$ cat src/rtl/mult4_pkg.sv
// Shared state encoding and Shift-block codes for the sequential 4x4 multiplier.
package mult4_pkg;

   typedef enum logic [2:0] {
      IDLE,
      PP0,
      PP1,
      PP2,
      PP3,
      FIN
   } mult4_state_t;

   localparam logic [1:0] SH_X1  = 2'b00;
   localparam logic [1:0] SH_X4  = 2'b01;
   localparam logic [1:0] SH_X16 = 2'b10;

endpackage

$ cat src/rtl/Shift.sv
// Shared 4-to-8 alignment block: code 00 = x1, 01 = x4, 10 = x16.
module Shift (
   input  logic [3:0] din,
   input  logic [1:0] sh,
   output logic [7:0] dout
);

   always_comb begin
      dout = 8'h00;
      case (sh)
         2'b00:   dout = {4'b0000, din};
         2'b01:   dout = {2'b00, din, 2'b00};
         2'b10:   dout = {din, 4'b0000};
         default: dout = 8'h00;
      endcase
   end

endmodule

$ cat src/rtl/mult2x2.sv
// Combinational 2x2 unsigned multiply producing a 4-bit partial product.
module mult2x2 (
   input  logic [1:0] a,
   input  logic [1:0] b,
   output logic [3:0] p
);

   assign p = {2'b00, a} * {2'b00, b};

endmodule

$ cat src/rtl/mult4_seq_ctrl.sv
// Four-cycle 4x4 multiplier: one 2x2 multiplier plus Shift, accumulated into product.
// Optional MULT4_ZERO_SKIP_EN finishes zero-operand multiplies in a single cycle.
module mult4_seq_ctrl
   import mult4_pkg::*;
(
   input  logic       clk,
   input  logic       rst,
   input  logic       start,
   input  logic [3:0] a,
   input  logic [3:0] b,
   output logic       ready,
   output logic       busy,
   output logic       done,
   output logic [7:0] product
);

   mult4_state_t state;
   logic [3:0]   a_r;
   logic [3:0]   b_r;
   logic [1:0]   a_sel;
   logic [1:0]   b_sel;
   logic [1:0]   sh_code;
   logic [3:0]   pp;
   logic [7:0]   pp_aligned;
   logic         skip;

`ifdef MULT4_ZERO_SKIP_EN
   assign skip = (a == 4'h0) || (b == 4'h0);
`else
   assign skip = 1'b0;
`endif

   // Operand halves and alignment depend only on registered state.
   always_comb begin
      a_sel   = a_r[1:0];
      b_sel   = b_r[1:0];
      sh_code = SH_X1;
      case (state)
         PP1: begin
            a_sel   = a_r[3:2];
            sh_code = SH_X4;
         end
         PP2: begin
            b_sel   = b_r[3:2];
            sh_code = SH_X4;
         end
         PP3: begin
            a_sel   = a_r[3:2];
            b_sel   = b_r[3:2];
            sh_code = SH_X16;
         end
         default: ;
      endcase
   end

   mult2x2 u_mult2x2 (
      .a (a_sel),
      .b (b_sel),
      .p (pp)
   );

   Shift u_shift (
      .din  (pp),
      .sh   (sh_code),
      .dout (pp_aligned)
   );

   always_ff @(posedge clk) begin
      if (rst) begin
         state   <= IDLE;
         a_r     <= 4'h0;
         b_r     <= 4'h0;
         product <= 8'h00;
         ready   <= 1'b1;
         busy    <= 1'b0;
         done    <= 1'b0;
      end else begin
         case (state)
            IDLE, FIN: begin
               if (start) begin
                  a_r     <= a;
                  b_r     <= b;
                  product <= 8'h00;
                  if (skip) begin
                     state <= FIN;
                     ready <= 1'b1;
                     busy  <= 1'b0;
                     done  <= 1'b1;
                  end else begin
                     state <= PP0;
                     ready <= 1'b0;
                     busy  <= 1'b1;
                     done  <= 1'b0;
                  end
               end else begin
                  state <= IDLE;
                  ready <= 1'b1;
                  busy  <= 1'b0;
                  done  <= 1'b0;
               end
            end
            PP0, PP1, PP2: begin
               product <= product + pp_aligned;
               state   <= (state == PP0) ? PP1 : (state == PP1) ? PP2 : PP3;
               ready   <= 1'b0;
               busy    <= 1'b1;
               done    <= 1'b0;
            end
            PP3: begin
               product <= product + pp_aligned;
               state   <= FIN;
               ready   <= 1'b1;
               busy    <= 1'b0;
               done    <= 1'b1;
            end
            default: begin
               state <= IDLE;
               ready <= 1'b1;
               busy  <= 1'b0;
               done  <= 1'b0;
            end
         endcase
      end
   end

endmodule

$ cat config.mk
export PLATFORM = ihp-sg13g2
export DESIGN_NAME = mult4_seq_ctrl
export DESIGN_NICKNAME = d
export VERILOG_FILES = /design/src/rtl/mult4_pkg.sv /design/src/rtl/Shift.sv /design/src/rtl/mult2x2.sv /design/src/rtl/mult4_seq_ctrl.sv
export SDC_FILE = /design/constraint.sdc
export NUM_CORES = 1
export LEC_CHECK = 0
export BUFFER_PORTS_ARGS = -buffer_cell sg13g2_buf_2
export CORE_ASPECT_RATIO = 0.9
export CORE_UTILIZATION = 35
export CTS_CLUSTER_DIAMETER = 120
export DETAILED_ROUTE_END_ITERATION = 10
export GPL_TIMING_DRIVEN = 0
export PLACE_DENSITY = 0.6
export SLEW_MARGIN = 15
export SYNTH_ARGS = -nofsm -noshare
export SYNTH_HDL_FRONTEND = slang
export SYNTH_SLANG_ARGS = --single-unit
$ cat constraint.sdc
create_clock -name clk -period 5.19 [get_ports clk]
set_clock_uncertainty 0.05 [all_clocks]
set_input_delay 0.519 -clock clk [delete_from_list [all_inputs] [get_ports clk]]
set_output_delay 0.519 -clock clk [all_outputs]
set_load 0.005 [all_outputs]
Word-level counts from Yosys, hierarchy flattened
Cells that the tools add are included.
{ "totals": {"reg_bits": 22, "inputBits": 11, "output_inout_bits": 11, "elab_cells": 43} }
{ "op_classes": {"addsub": 1, "n_mul": 1, "n_eq_ne": 8, "n_mux": 15, "n_reduce_logical": 11} }
{ "ops": {"columns": ["op", "n"], "rows": [
  ["8-bit case mux with 3 select lines", 1],
  ["8-bit case mux with 2 select lines", 1],
  ["3-bit case mux with 3 select lines", 1],
  ["8-bit adder", 1],
  ["8-bit two-way mux", 1],
  ["2-bit OR reduction", 4],
  ["3-bit by 2-bit equality test with 1-bit output, second input constant", 2],
  ["3-bit equality test, second input constant", 2],
  ["3-bit two-way mux", 2],
  ["2-bit by 2-bit multiplier with 4-bit output", 1],
  ["1-bit two-way mux", 4],
  ["2-bit two-way mux", 2],
  ["1-bit case mux with 2 select lines", 2],
  ["2-bit case mux with 2 select lines", 1],
  ["2-bit AND reduction", 2],
  ["4-bit OR reduction", 1],
  ["3-bit by 1-bit equality test with 1-bit output, second input constant", 1],
  ["3-bit zero test", 1],
  ["3-bit OR reduction", 1],
  ["2-bit by 1-bit equality test with 1-bit output, second input constant", 1],
  ["2-bit equality test, second input constant", 1],
  ["2-bit zero test", 1],
  ["2-bit != test, second input constant", 1],
  ["2-bit nonzero test", 1]
]} }

Depth between registers and ports, before layout
Gate-level depths: netlist of the first run.
{ "logic_depth": {"word_depth": 7, "ltp_mapped": 13, "depth_no_buf": 11} }

By module
A second synthesis of the first run with hierarchy kept.
{ "unflattened": {"cells_unflattened": 198, "area_unflattened_um2": 2852.1} }
{ "by_module_without_submodules": {"columns": ["module", "n_inst", "cells_each", "area_per_inst_um2", "seq_area_each_um2"], "rows": [
  ["mult4_seq_ctrl", 1, 172, 2570.9, 1077.8],
  ["Shift", 1, 19, 214.1, 0.0],
  ["mult2x2", 1, 7, 67.1, 0.0]
]} }

Least setup slack after synthesis of the first run
No wires, ideal clock.
{ "synth_path": {"path_type": "flip-flop to flip-flop", "from": "reg state[1]", "to": "reg product[5]", "setup_time_ns": 0.119, "t_arrival_ns": 1.846, "t_required_ns": 5.021, "setup_slack_ns": 3.176, "path_stages_with_launch": 14, "n_path_buf": 2, "period_less_slack_ns": 2.014, "path_cell_list": "dfrbpq_1 buf_16 o21ai_1 nand2_2 a221oi_1 buf_4 nor4_2 a221oi_1 a21oi_2 o21ai_1 nand2_1 xnor2_1 a21o_1 a21o_1"} }
{ "synth_via": {"elab_chain_cells": 7, "elab_cells_between_ends": 24, "classes_between": "1 x add/sub; 1 x mul; 8 x eq/ne; 5 x mux; 9 x reduce/logical"} }
{ "synth_rtl": {"columns": ["item", "line_no", "source"], "rows": [
  ["from (decl)", "mult4_seq_ctrl.sv:17", "mult4_state_t state;"],
  ["from (signal assigned)", "mult4_seq_ctrl.sv:104", "state <= (state == PP0) ? PP1 : (state == PP1) ? PP2 : PP3;"],
  ["3-bit by 2-bit equality test with 1-bit output or 3-bit equality test (tied branches)", "mult4_seq_ctrl.sv:38, mult4_seq_ctrl.sv:78", null],
  ["2-bit OR reduction (no line)", null, null],
  ["2-bit two-way mux or 2-bit case mux with 2 select lines (tied branches)", "mult4_seq_ctrl.sv:38", "case (state)"],
  ["2-bit by 2-bit multiplier with 4-bit output, or another cell as far along", "mult2x2.sv:8", "assign p = {2'b00, a} * {2'b00, b};"],
  ["8-bit case mux with 3 select lines", "Shift.sv:10", "case (sh)"],
  ["8-bit adder", "mult4_seq_ctrl.sv:103, mult4_seq_ctrl.sv:110", null],
  ["8-bit case mux with 2 select lines", "mult4_seq_ctrl.sv:78", "case (state)"],
  ["to (signal assigned)", "mult4_seq_ctrl.sv:103", "product <= product + pp_aligned;"],
  ["to (signal assigned)", "mult4_seq_ctrl.sv:110", "product <= product + pp_aligned;"],
  ["to (decl)", "mult4_seq_ctrl.sv:14", "output logic [7:0] product"]
]} }
Several ways; a longest one is shown, not always the timed one.
A chain may end at the register's enable or synchronous reset.

Worst setup path after layout of the first run
Ends and elaborated chain as after synthesis.

==> results of run 1 <==
worst min path at each step:
stage | from | to | slack, ps
floorplan | b_r[0] | b_r[0] | 240
global placement | b_r[0] | b_r[0] | 250
detailed placement | a_r[2] | a_r[2] | 250
CTS | a_r[2] | a_r[2] | 270
global route | a_r[3] | a_r[3] | 300
finish | b_r[2] | b_r[2] | 270
synthesized netlist by cell type, types with 2 or more instances:
master	n	area (um^2)
sg13g2_buf_1	4	29.0
sg13g2_nor2_1	25	181
sg13g2_mux2_1	6	109
sg13g2_dfrbpq_1	22	1080
sg13g2_nand2b_1	8	72.6
sg13g2_a21o_1	8	102
sg13g2_nor3_1	6	54.4
sg13g2_xnor2_1	6	87.1
sg13g2_buf_2	3	27.2
sg13g2_a22oi_1	9	97.6
sg13g2_and2_1	5	45.4
sg13g2_xor2_1	4	58.1
sg13g2_nand2_2	2	21.8
sg13g2_a221oi_1	8	116
sg13g2_nand2_1	34	247
sg13g2_nand3_1	13	118
sg13g2_nand3b_1	2	25.4
sg13g2_o21ai_1	33	299
sg13g2_a21oi_1	23	209
sg13g2_inv_1	12	65.3
sg13g2_and3_1	3	38.1
sg13g2_nand4_1	4	43.5
sg13g2_a21oi_2	2	29.0
final cells by class:
cell class / instances / area, um^2
fill: 644 / 5460
buffer: 10 / 140
clock buffer: 5 / 72.6
tie: 22 / 160
sequential: 22 / 1080
clock inverter: 2 / 10.9
multi-input combinational: 209 / 2060
inverter: 12 / 65.3
timing repair buffer: 32 / 270
power by group through the flow:
stage | sequential (mW) | clock, mW | combinational [mW]
2_1_floorplan | 0.250 | 0 | 0.0740
5_1_grt | 0.250 | 0.0903 | 0.116
4_1_cts | 0.249 | 0.0825 | 0.103
3_3_place_gp | 0.252 | 0 | 0.0962
6_report | 0.249 | 0.0782 | 0.104
3_5_place_dp | 0.252 | 0 | 0.102
cells by family (layout without fill, tap and decap cells):
family / Yosys count / count (layout) / synth area share [%]
buffers and inverters: 22 / 61 / 6.13
AND/OR/NAND/NOR: 110 / 110 / 28.4
AO/OA/AOI/OAI: 83 / 83 / 25.5
XOR/XNOR: 10 / 10 / 4.34
other: 1 / 22 / 0.217
multiplexers: 6 / 6 / 3.25
flip-flops: 22 / 22 / 32.2
state kept, by name, indices dropped and copies added (netlist names):
signal	cells
state	3
done	1
busy	1
b_r	4
product	8
a_r	4
ready	1
metal layers:
metal   global-route usage, %  wire, um  part of all wire, %  up-vias
Metal1                      -         -                    -     1023
Metal4                      0       131                  1.9        2
Metal2                   13.9      3600                   51      850
Metal5                      0         7                0.099        -
Metal3                   9.44      3290                   47       32
worst min-delay path: stages, from the launching register on:
cell	delay, ps
sg13g2_dfrbpq_1	190
sg13g2_o21ai_1	40
sg13g2_a21oi_1	50
through the flow:
step / std cells / hold WS (ps)
finish: 314 / 269
CTS: 314 / 269
global placement: 296 / 248
detailed placement: 307 / 255
global route: 314 / 295
floorplan: 275 / 235
==> impl.org, run 1 <==
** Placed design
- Count of input and output buffers :: 21
- Before CTS, the worst setup slack after placement is 2540 ps.
- The congestion estimate from routability-driven global placement came to around 0.47.
- Final HPWL from detailed placement :: 5.53 mm
- Post-place instance area :: 3770 um^2

** Setup path
- Data on the critical path arrives at its endpoint at 2710 ps.
- Count of cells along the worst register-to-register path :: 15
- The worst setup path is captured at a register.
- CP startpoint :: state[1]
- Cell with the largest stage delay on the worst path :: sg13g2_dfrbpq_1
- In this run the worst path has a maximum fanout of 8.
- Buffering stage count on the worst path with inverters included :: 4
- The kind of cell with the highest combined delay along the critical path is compound AO/OA/AOI/OAI gates.
- List of cells traversed by the critical path :: buf_16 -> buf_1 -> o21ai_1 -> nand2_2 -> a221oi_1 -> buf_4 -> buf_1 -> nor4_2 -> a221oi_1 -> a21oi_2 -> o21ai_1 -> nand2_1 -> xnor2_1 -> a21o_1 -> a21o_1
- By startpoint and endpoint, the worst setup path is classified as register to register.
- The endpoint identified for the worst register-to-register timing path is product[5].
- In this run the worst setup path terminates at product[5].
- In this run the register-to-register setup slack is between 2000 and 3000 ps.
- Element type at the critical path start :: register
- Worst EP required :: 5220 ps
- Crit. path cell count :: 15
- The largest single stage delay on the critical path is 240 ps.
- In this run the critical register-to-register path is launched from state[1].

** Pwr
- Proportion of power drawn by flip-flops and latches :: 57.7%
- After layout, the design draws a total of around 0.43 mW.
- The analysis attributes to net switching a power of 0.113 mW.
- Areal power density over the cells :: roughly 110 nW/um^2
- For this design the static power due to leakage is 347 nW.
- Cell internal power was estimated by the tool at 0.318 mW.
- Combinational logic is responsible for 24.1% of the overall power.
- Peak VDD IR :: 0.00145 V
- In this run switching power makes up 26.1% of total power.
- Share of power burned in the clock network :: 18.1%

** Die
- The design received a total of 0 well taps at floorplan.
- The die covers 17600 um^2.
- Die extent in y :: 128 um
- CORE AREA :: just over 9000 um^2
- Die Wd :: 138 um
- Starting density of the core :: 35.9%
- 22 I/O pins were placed.
- FP Rows :: 24

** GRT
- Antenna violations before repair :: 0
- The total overflow left after global routing is 0.
- All-layer global routing usage :: under 10%
- Entering global routing, the biggest net connects 9 pins.
- Via count of the first global-routing pass :: 1960
- The first global-routing pass estimated ~11 mm of wire.

** Outcome
- The run finished with clean final reports.

** Routing
- Initial drt markers :: ~140
- Wire per inst :: 22.4 um
- The first detailed-routing pass took 4 iterations.
- Summing over every cut layer, the via total after detailed routing is 1907.
- For this block, the routed nets add up to 7.04 mm of wire.
- In the routed design, unresolved DRC markers number 0.
- Via count normalized by instance count :: slightly above 6
- Detail Route Antenna Nets :: 0

** Hold path
- Number of cells on the worst hold path :: 2
- The tightest min-delay check is of the register to register type.

** Timing
- The total count of max-transition violations in the final report came to 0.
- For the pin with the worst max-slew slack, the measured transition is 359 ps.
- Setup repair after global routing left no endpoint under its margin.
- Setup violations remaining at the end of the flow were counted as 0.
- The worst path uses 51.6% of the clock period.
- Pins over their fanout limit :: 0
- In this run the tightest slew margin relative to its limit is 85.7%.
- Based on the critical path, the design can be clocked at up to roughly 0.37 GHz.
- The number of hold violations in the final report is 0.
- Total negative slack for setup checks :: 0 ps
- The routed design could run at a clock period as short as 2680 ps.
- In the post-route analysis, the smallest setup slack over all paths is 2510 ps.

** Synthesis
- Synth warn :: 1
- In this run the mean area of a mapped cell was 13.2 um^2.
- Primary FF master, synth :: sg13g2_dfrbpq_1
- The synthesized netlist occupies a cell area of 3350 um^2.
- Number of standard cells after synthesis :: 254
- After synthesis the netlist holds a flip-flop and latch count of 22.
- The synthesized netlist contains 35 unique library cells.
- Sequential share of the synthesized area :: approximately 32%

** Clock network
- Post-CTS timing repair inserted 0 buffers for setup.
- TritonCTS created 5 clock buffers.
- Clock tree from TritonCTS :: done
- Root buffer cell :: sg13g2_buf_4
- CTS built an H-tree with a depth of 2.
- Resized cells post-CTS :: 0
- Buffers inserted to repair hold after CTS numbered 0.
- Clock latency on the worst-skew pair, taken at its later pin, is 200 ps.
- The tree built by TritonCTS fans out to 22 sinks.
- The longest clock path from root to sink contains 2 buffers.
- Clock transition at the registers of the reported paths :: 50 ps

** Finish
- The number of antenna diodes in the final layout is 0.
- Share of post-route cells with drive strength above 1 :: 12.1%
- The library cell used most frequently in the layout, excluding fill and tap cells, is sg13g2_nand2_1.
- Most frequent cells in the layout :: sg13g2_nand2_1, sg13g2_o21ai_1, sg13g2_nor2_1
- With fillers left out, the area of the finished cells amounts to 3850 um^2.
- The area growth from synthesis to layout is 15.1%.
- Once layout is complete, the utilization of the core stands at 41.4%.
- In the final design database the tool counted 325 nets.

** Job
- Number of violations of the max-capacitance limit :: 0
Note: power is estimated with default switching activity, not from simulation.
==> inputs of run 2 (changes only) <==
==> constraint.sdc (replaced) <==
create_clock -name clk -period 2.63 [get_ports clk]
set_clock_uncertainty 0.05 [all_clocks]
set_input_delay 0.263 -clock clk [delete_from_list [all_inputs] [get_ports clk]]
set_output_delay 0.263 -clock clk [all_outputs]
set_load 0.005 [all_outputs]
==> run 2 against run 1 <==
Against the previous run: cell count is 4.5% higher; via count is 2.4% higher; routed wire length is 3.1% higher; worst hold slack worse by 85 ps; global-route usage hardly changed; critical path type unchanged; die area stayed put; non-clock buffer count is 14 higher; core utilization is 1.2 points higher; register-to-register slack worse by 2400 ps; clock-buffer cell count stayed put; largest power group unchanged.
==> impl.org, run 2 (synthesis results as in run 1) <==
** Outcome
- Run status :: completed (unchanged)

** Die
- The area of the die came to 17600 um^2 (unchanged).
- The starting density of the core is 35.9% (unchanged).
- The chip height came to 128 um (unchanged).
- The row count came to 24 (unchanged).
- The number of tap cells added at floorplan was 0 (unchanged).
- Die Wd :: 138 um (unchanged)
- The core region area is 9320 um^2 (unchanged).
- Ports :: 22 (unchanged)

** Clock network
- Number of buffers created by CTS :: 5 (unchanged)
- The clock root buffer master is sg13g2_buf_4 (unchanged).
- The TritonCTS clock tree was done (unchanged).
- Clock transition at the registers of the reported paths :: 50 ps (about the same)
- CTS HTree Levels :: 2 (unchanged)
- CTS Sinks :: 22 (unchanged)
- Clock Latency Late Sink :: 190 ps (was 200 ps)
- Maximum number of buffers from clock root to sink :: 2 (unchanged)

** Timing
- The post-layout worst setup margin came to 110 ps (was 2510 ps).
- Pins over their fanout limit :: 0 (unchanged)
- The minimum clock period was 2520 ps (was 2680 ps).
- The slew at the pin closest to its max-slew limit is 349 ps (was 359 ps).
- Number of endpoints with negative hold slack in the final report :: 0 (unchanged)
- The worst slew margin relative to its limit was 86.1% (was 85.7%).
- Pins over their slew limit :: 0 (unchanged)
- Worst-case hold slack :: 184 ps (was 269 ps)
- Setup repair after global routing missed its margin :: true (was false)
- The final setup violation count was 0 (unchanged).
- Tcrit/Tclk final :: 95.8% (was 51.6%)
- Achievable frequency :: 0.397 GHz (was 0.374 GHz)

** Setup path
- Cell with the largest stage delay on the worst path :: sg13g2_nand4_1 (was sg13g2_dfrbpq_1)
- R2R Path End :: product[6] (was product[5])
- The type of element launching the critical path is a register (unchanged).
- Classification of the worst setup path :: register to register (unchanged)
- The peak per-stage delay on the critical path is 260 ps (was 240 ps).
- Highest net fanout along the worst path :: 8 (unchanged)
- List of cells traversed by the critical path: buf_16 -> buf_1 -> o21ai_1 -> buf_1 -> and3_1 -> a221oi_1 -> buf_4 -> buf_2 -> nand4_1 -> nand4_1 -> a21o_1 -> a21oi_1 -> nand2_1 -> a21oi_2 -> mux2_1 -> nand3_1 (was buf_16 -> buf_1 -> o21ai_1 -> nand2_2 -> a221oi_1 -> buf_4 -> buf_1 -> nor4_2 -> a221oi_1 -> a21oi_2 -> o21ai_1 -> nand2_1 -> xnor2_1 -> a21o_1 -> a21o_1).
- R2R Path Start :: state[1] (unchanged)
- The worst setup path startpoint was state[1] (unchanged).
- Critical Path End Type :: register (unchanged)
- Worst EP required :: 2660 ps (was 5220 ps)
- Count of cells along the worst register-to-register path :: 16 (was 15)
- Crit path arrival time :: 2550 ps (was 2710 ps)
- Register-to-Register Setup Slack :: 110 ps (was 2510 ps)
- The end point of the critical path was product[6] (was product[5]).

** GRT
- The maximum number of pins on one net before global-route repair is 9 (unchanged).
- The via count of the first global-routing pass is 1968 (was 1960).
- The wire length of the first global-routing pass came to 11.4 mm (about the same).
- Sum of overflow across all layers after global routing :: 0 (unchanged)
- All-layer global routing usage :: 5.70% (was 5.68%)
- Antenna violations before repair :: 0 (unchanged)

** Placed design
- Post-place instance area :: 3770 um^2 (unchanged)
- The half-perimeter wire length after placement came to 5.53 mm (unchanged).
- Routability-driven placement congestion ratio :: 0.467 (unchanged)
- Count of input and output buffers :: 21 (unchanged)
- The post-place setup slack came to -22.1 ps (was 2540 ps).

** Finish
- Most frequent cells in the layout: sg13g2_nand2_1, sg13g2_o21ai_1, sg13g2_buf_1 (was sg13g2_nand2_1, sg13g2_o21ai_1, sg13g2_nor2_1).
- The number of flip-flops under the largest register name was 8 (unchanged).
- Fraction of the core area covered by cells at the end of the flow :: 42.6% (was 41.4%)
- Fill cell count :: 640 (was 644)
- Sequential standard cell area :: 1080 um^2 (about the same)
- The antenna diode count is 0 (unchanged).
- Most common cell after layout, fill and taps aside :: sg13g2_nand2_1 (unchanged)
- The share of post-route cells with drive strength above 1 came to 12.8% (was 12.1%).
- The area of combinational cells with multiple inputs came to 2060 um^2 (about the same).
- The relative area change from synthesis to final layout came to 18.5% (was 15.1%).
- Registers with the most flip-flops: product: 8 flops, a_r: 4 flops, b_r: 4 flops (unchanged).
- Final nets :: 339 (was 325)
- Register bank with the most flops :: product (unchanged)
- Summed area of non-filler cells in the final layout :: 3970 um^2 (was 3850 um^2)

** Routing
- The number of detailed-route iterations in the first pass is 4 (unchanged).
- Total length of routed wires :: 7.25 mm (was 7.04 mm)
- Total length of routed Metal3 wires :: 3.34 mm (was 3.29 mm)
- The total number of vias was 1953 (was 1907).
- The residual antenna-violating net count after detailed routing is 0 (unchanged).
- The residual DRC count was 0 (unchanged).
- Via count normalized by instance count :: 5.95 (was 6.07)
- Routed length on Metal2 :: 3.76 mm (was 3.60 mm)
- The initial DRC count is 139 (unchanged).
- Wire per inst :: 22.1 um (was 22.4 um)
- Metal4 wirelength from detailed routing :: 140 um (was 131 um)

** Job
- The count of maximum capacitance violations is 0 (unchanged).

** Pwr
- The leakage power summed over all cells was 340 nW (was 347 nW).
- Areal power density over the cells :: 216 nW/um^2 (was 112 nW/um^2)
- The maximum VDD drop is 0.00286 V (was 0.00145 V).

** Hold path
- Worst min-delay path category :: primary input to register (was register to register)
- Number of cells on the worst hold path :: 3 (was 2)
==> run 2: worst min path at each step <==
| stage | from | to | slack (ps) |
|---|---|---|---|
| after global placement | b_r[0] | b_r[0] | 250 |
| after CTS | a[1] | a_r[1] | 170 |
| after global routing | a[3] | a_r[3] | 170 |
| after detailed placement | a_r[2] | a_r[2] | 250 |
| final | a[3] | a_r[3] | 180 |
| after floorplan | b_r[0] | b_r[0] | 240 |
==> run 2: power breakdown <==
group / total (mW) / switching (mW) / internal, mW
Sequential: 0.492 / 0.0117 / 0.480
Combinational: 0.209 / 0.131 / 0.0785
Clock: 0.154 / 0.0815 / 0.0725
==> run 2: timing repair <==
item	in CTS	in global routing
setup endpoints to repair	3	6
resized for setup	0	3
setup buffers	2	12
hold buffers	0	0
pin swaps	0	5
==> run 2: cell type report <==
| type | count | share of cell area [%] |
|---|---|---|
| buffer | 10 | 3.52 |
| inverter | 12 | 1.65 |
| multi-input combinational | 209 | 52.0 |
| clock buffer | 5 | 1.83 |
| clock inverter | 2 | 0.274 |
| timing repair buffer | 46 | 9.47 |
| tie | 22 | 4.03 |
| sequential | 22 | 27.2 |
==> run 2: metrics by stage <==
stage	setup TNS, ps	instances	total power [mW]
after floorplan	0	275	0.640
after global placement	0	296	0.687
after detailed placement	-22.1	307	0.700
after CTS	0	316	0.857
after global routing	-206	328	0.904
final	0	328	0.856
==> run 2: routing by layer <==
layer,share of wire [%],vias up,GRT usage [%]
Metal5,0.083,-,0
Metal4,1.9,2,0
Metal3,46,27,9.46
Metal2,52,873,14.0
Metal1,-,1051,-
==> run 2: critical path, delay by kind of cell (launching register included) <==
family | cells | cell delay, ps
multiplexers | 1 | 180
flip-flops | 1 | 220
AO/OA/AOI/OAI | 5 | 730
AND/OR/NAND/NOR | 5 | 640
buffers and inverters | 5 | 590
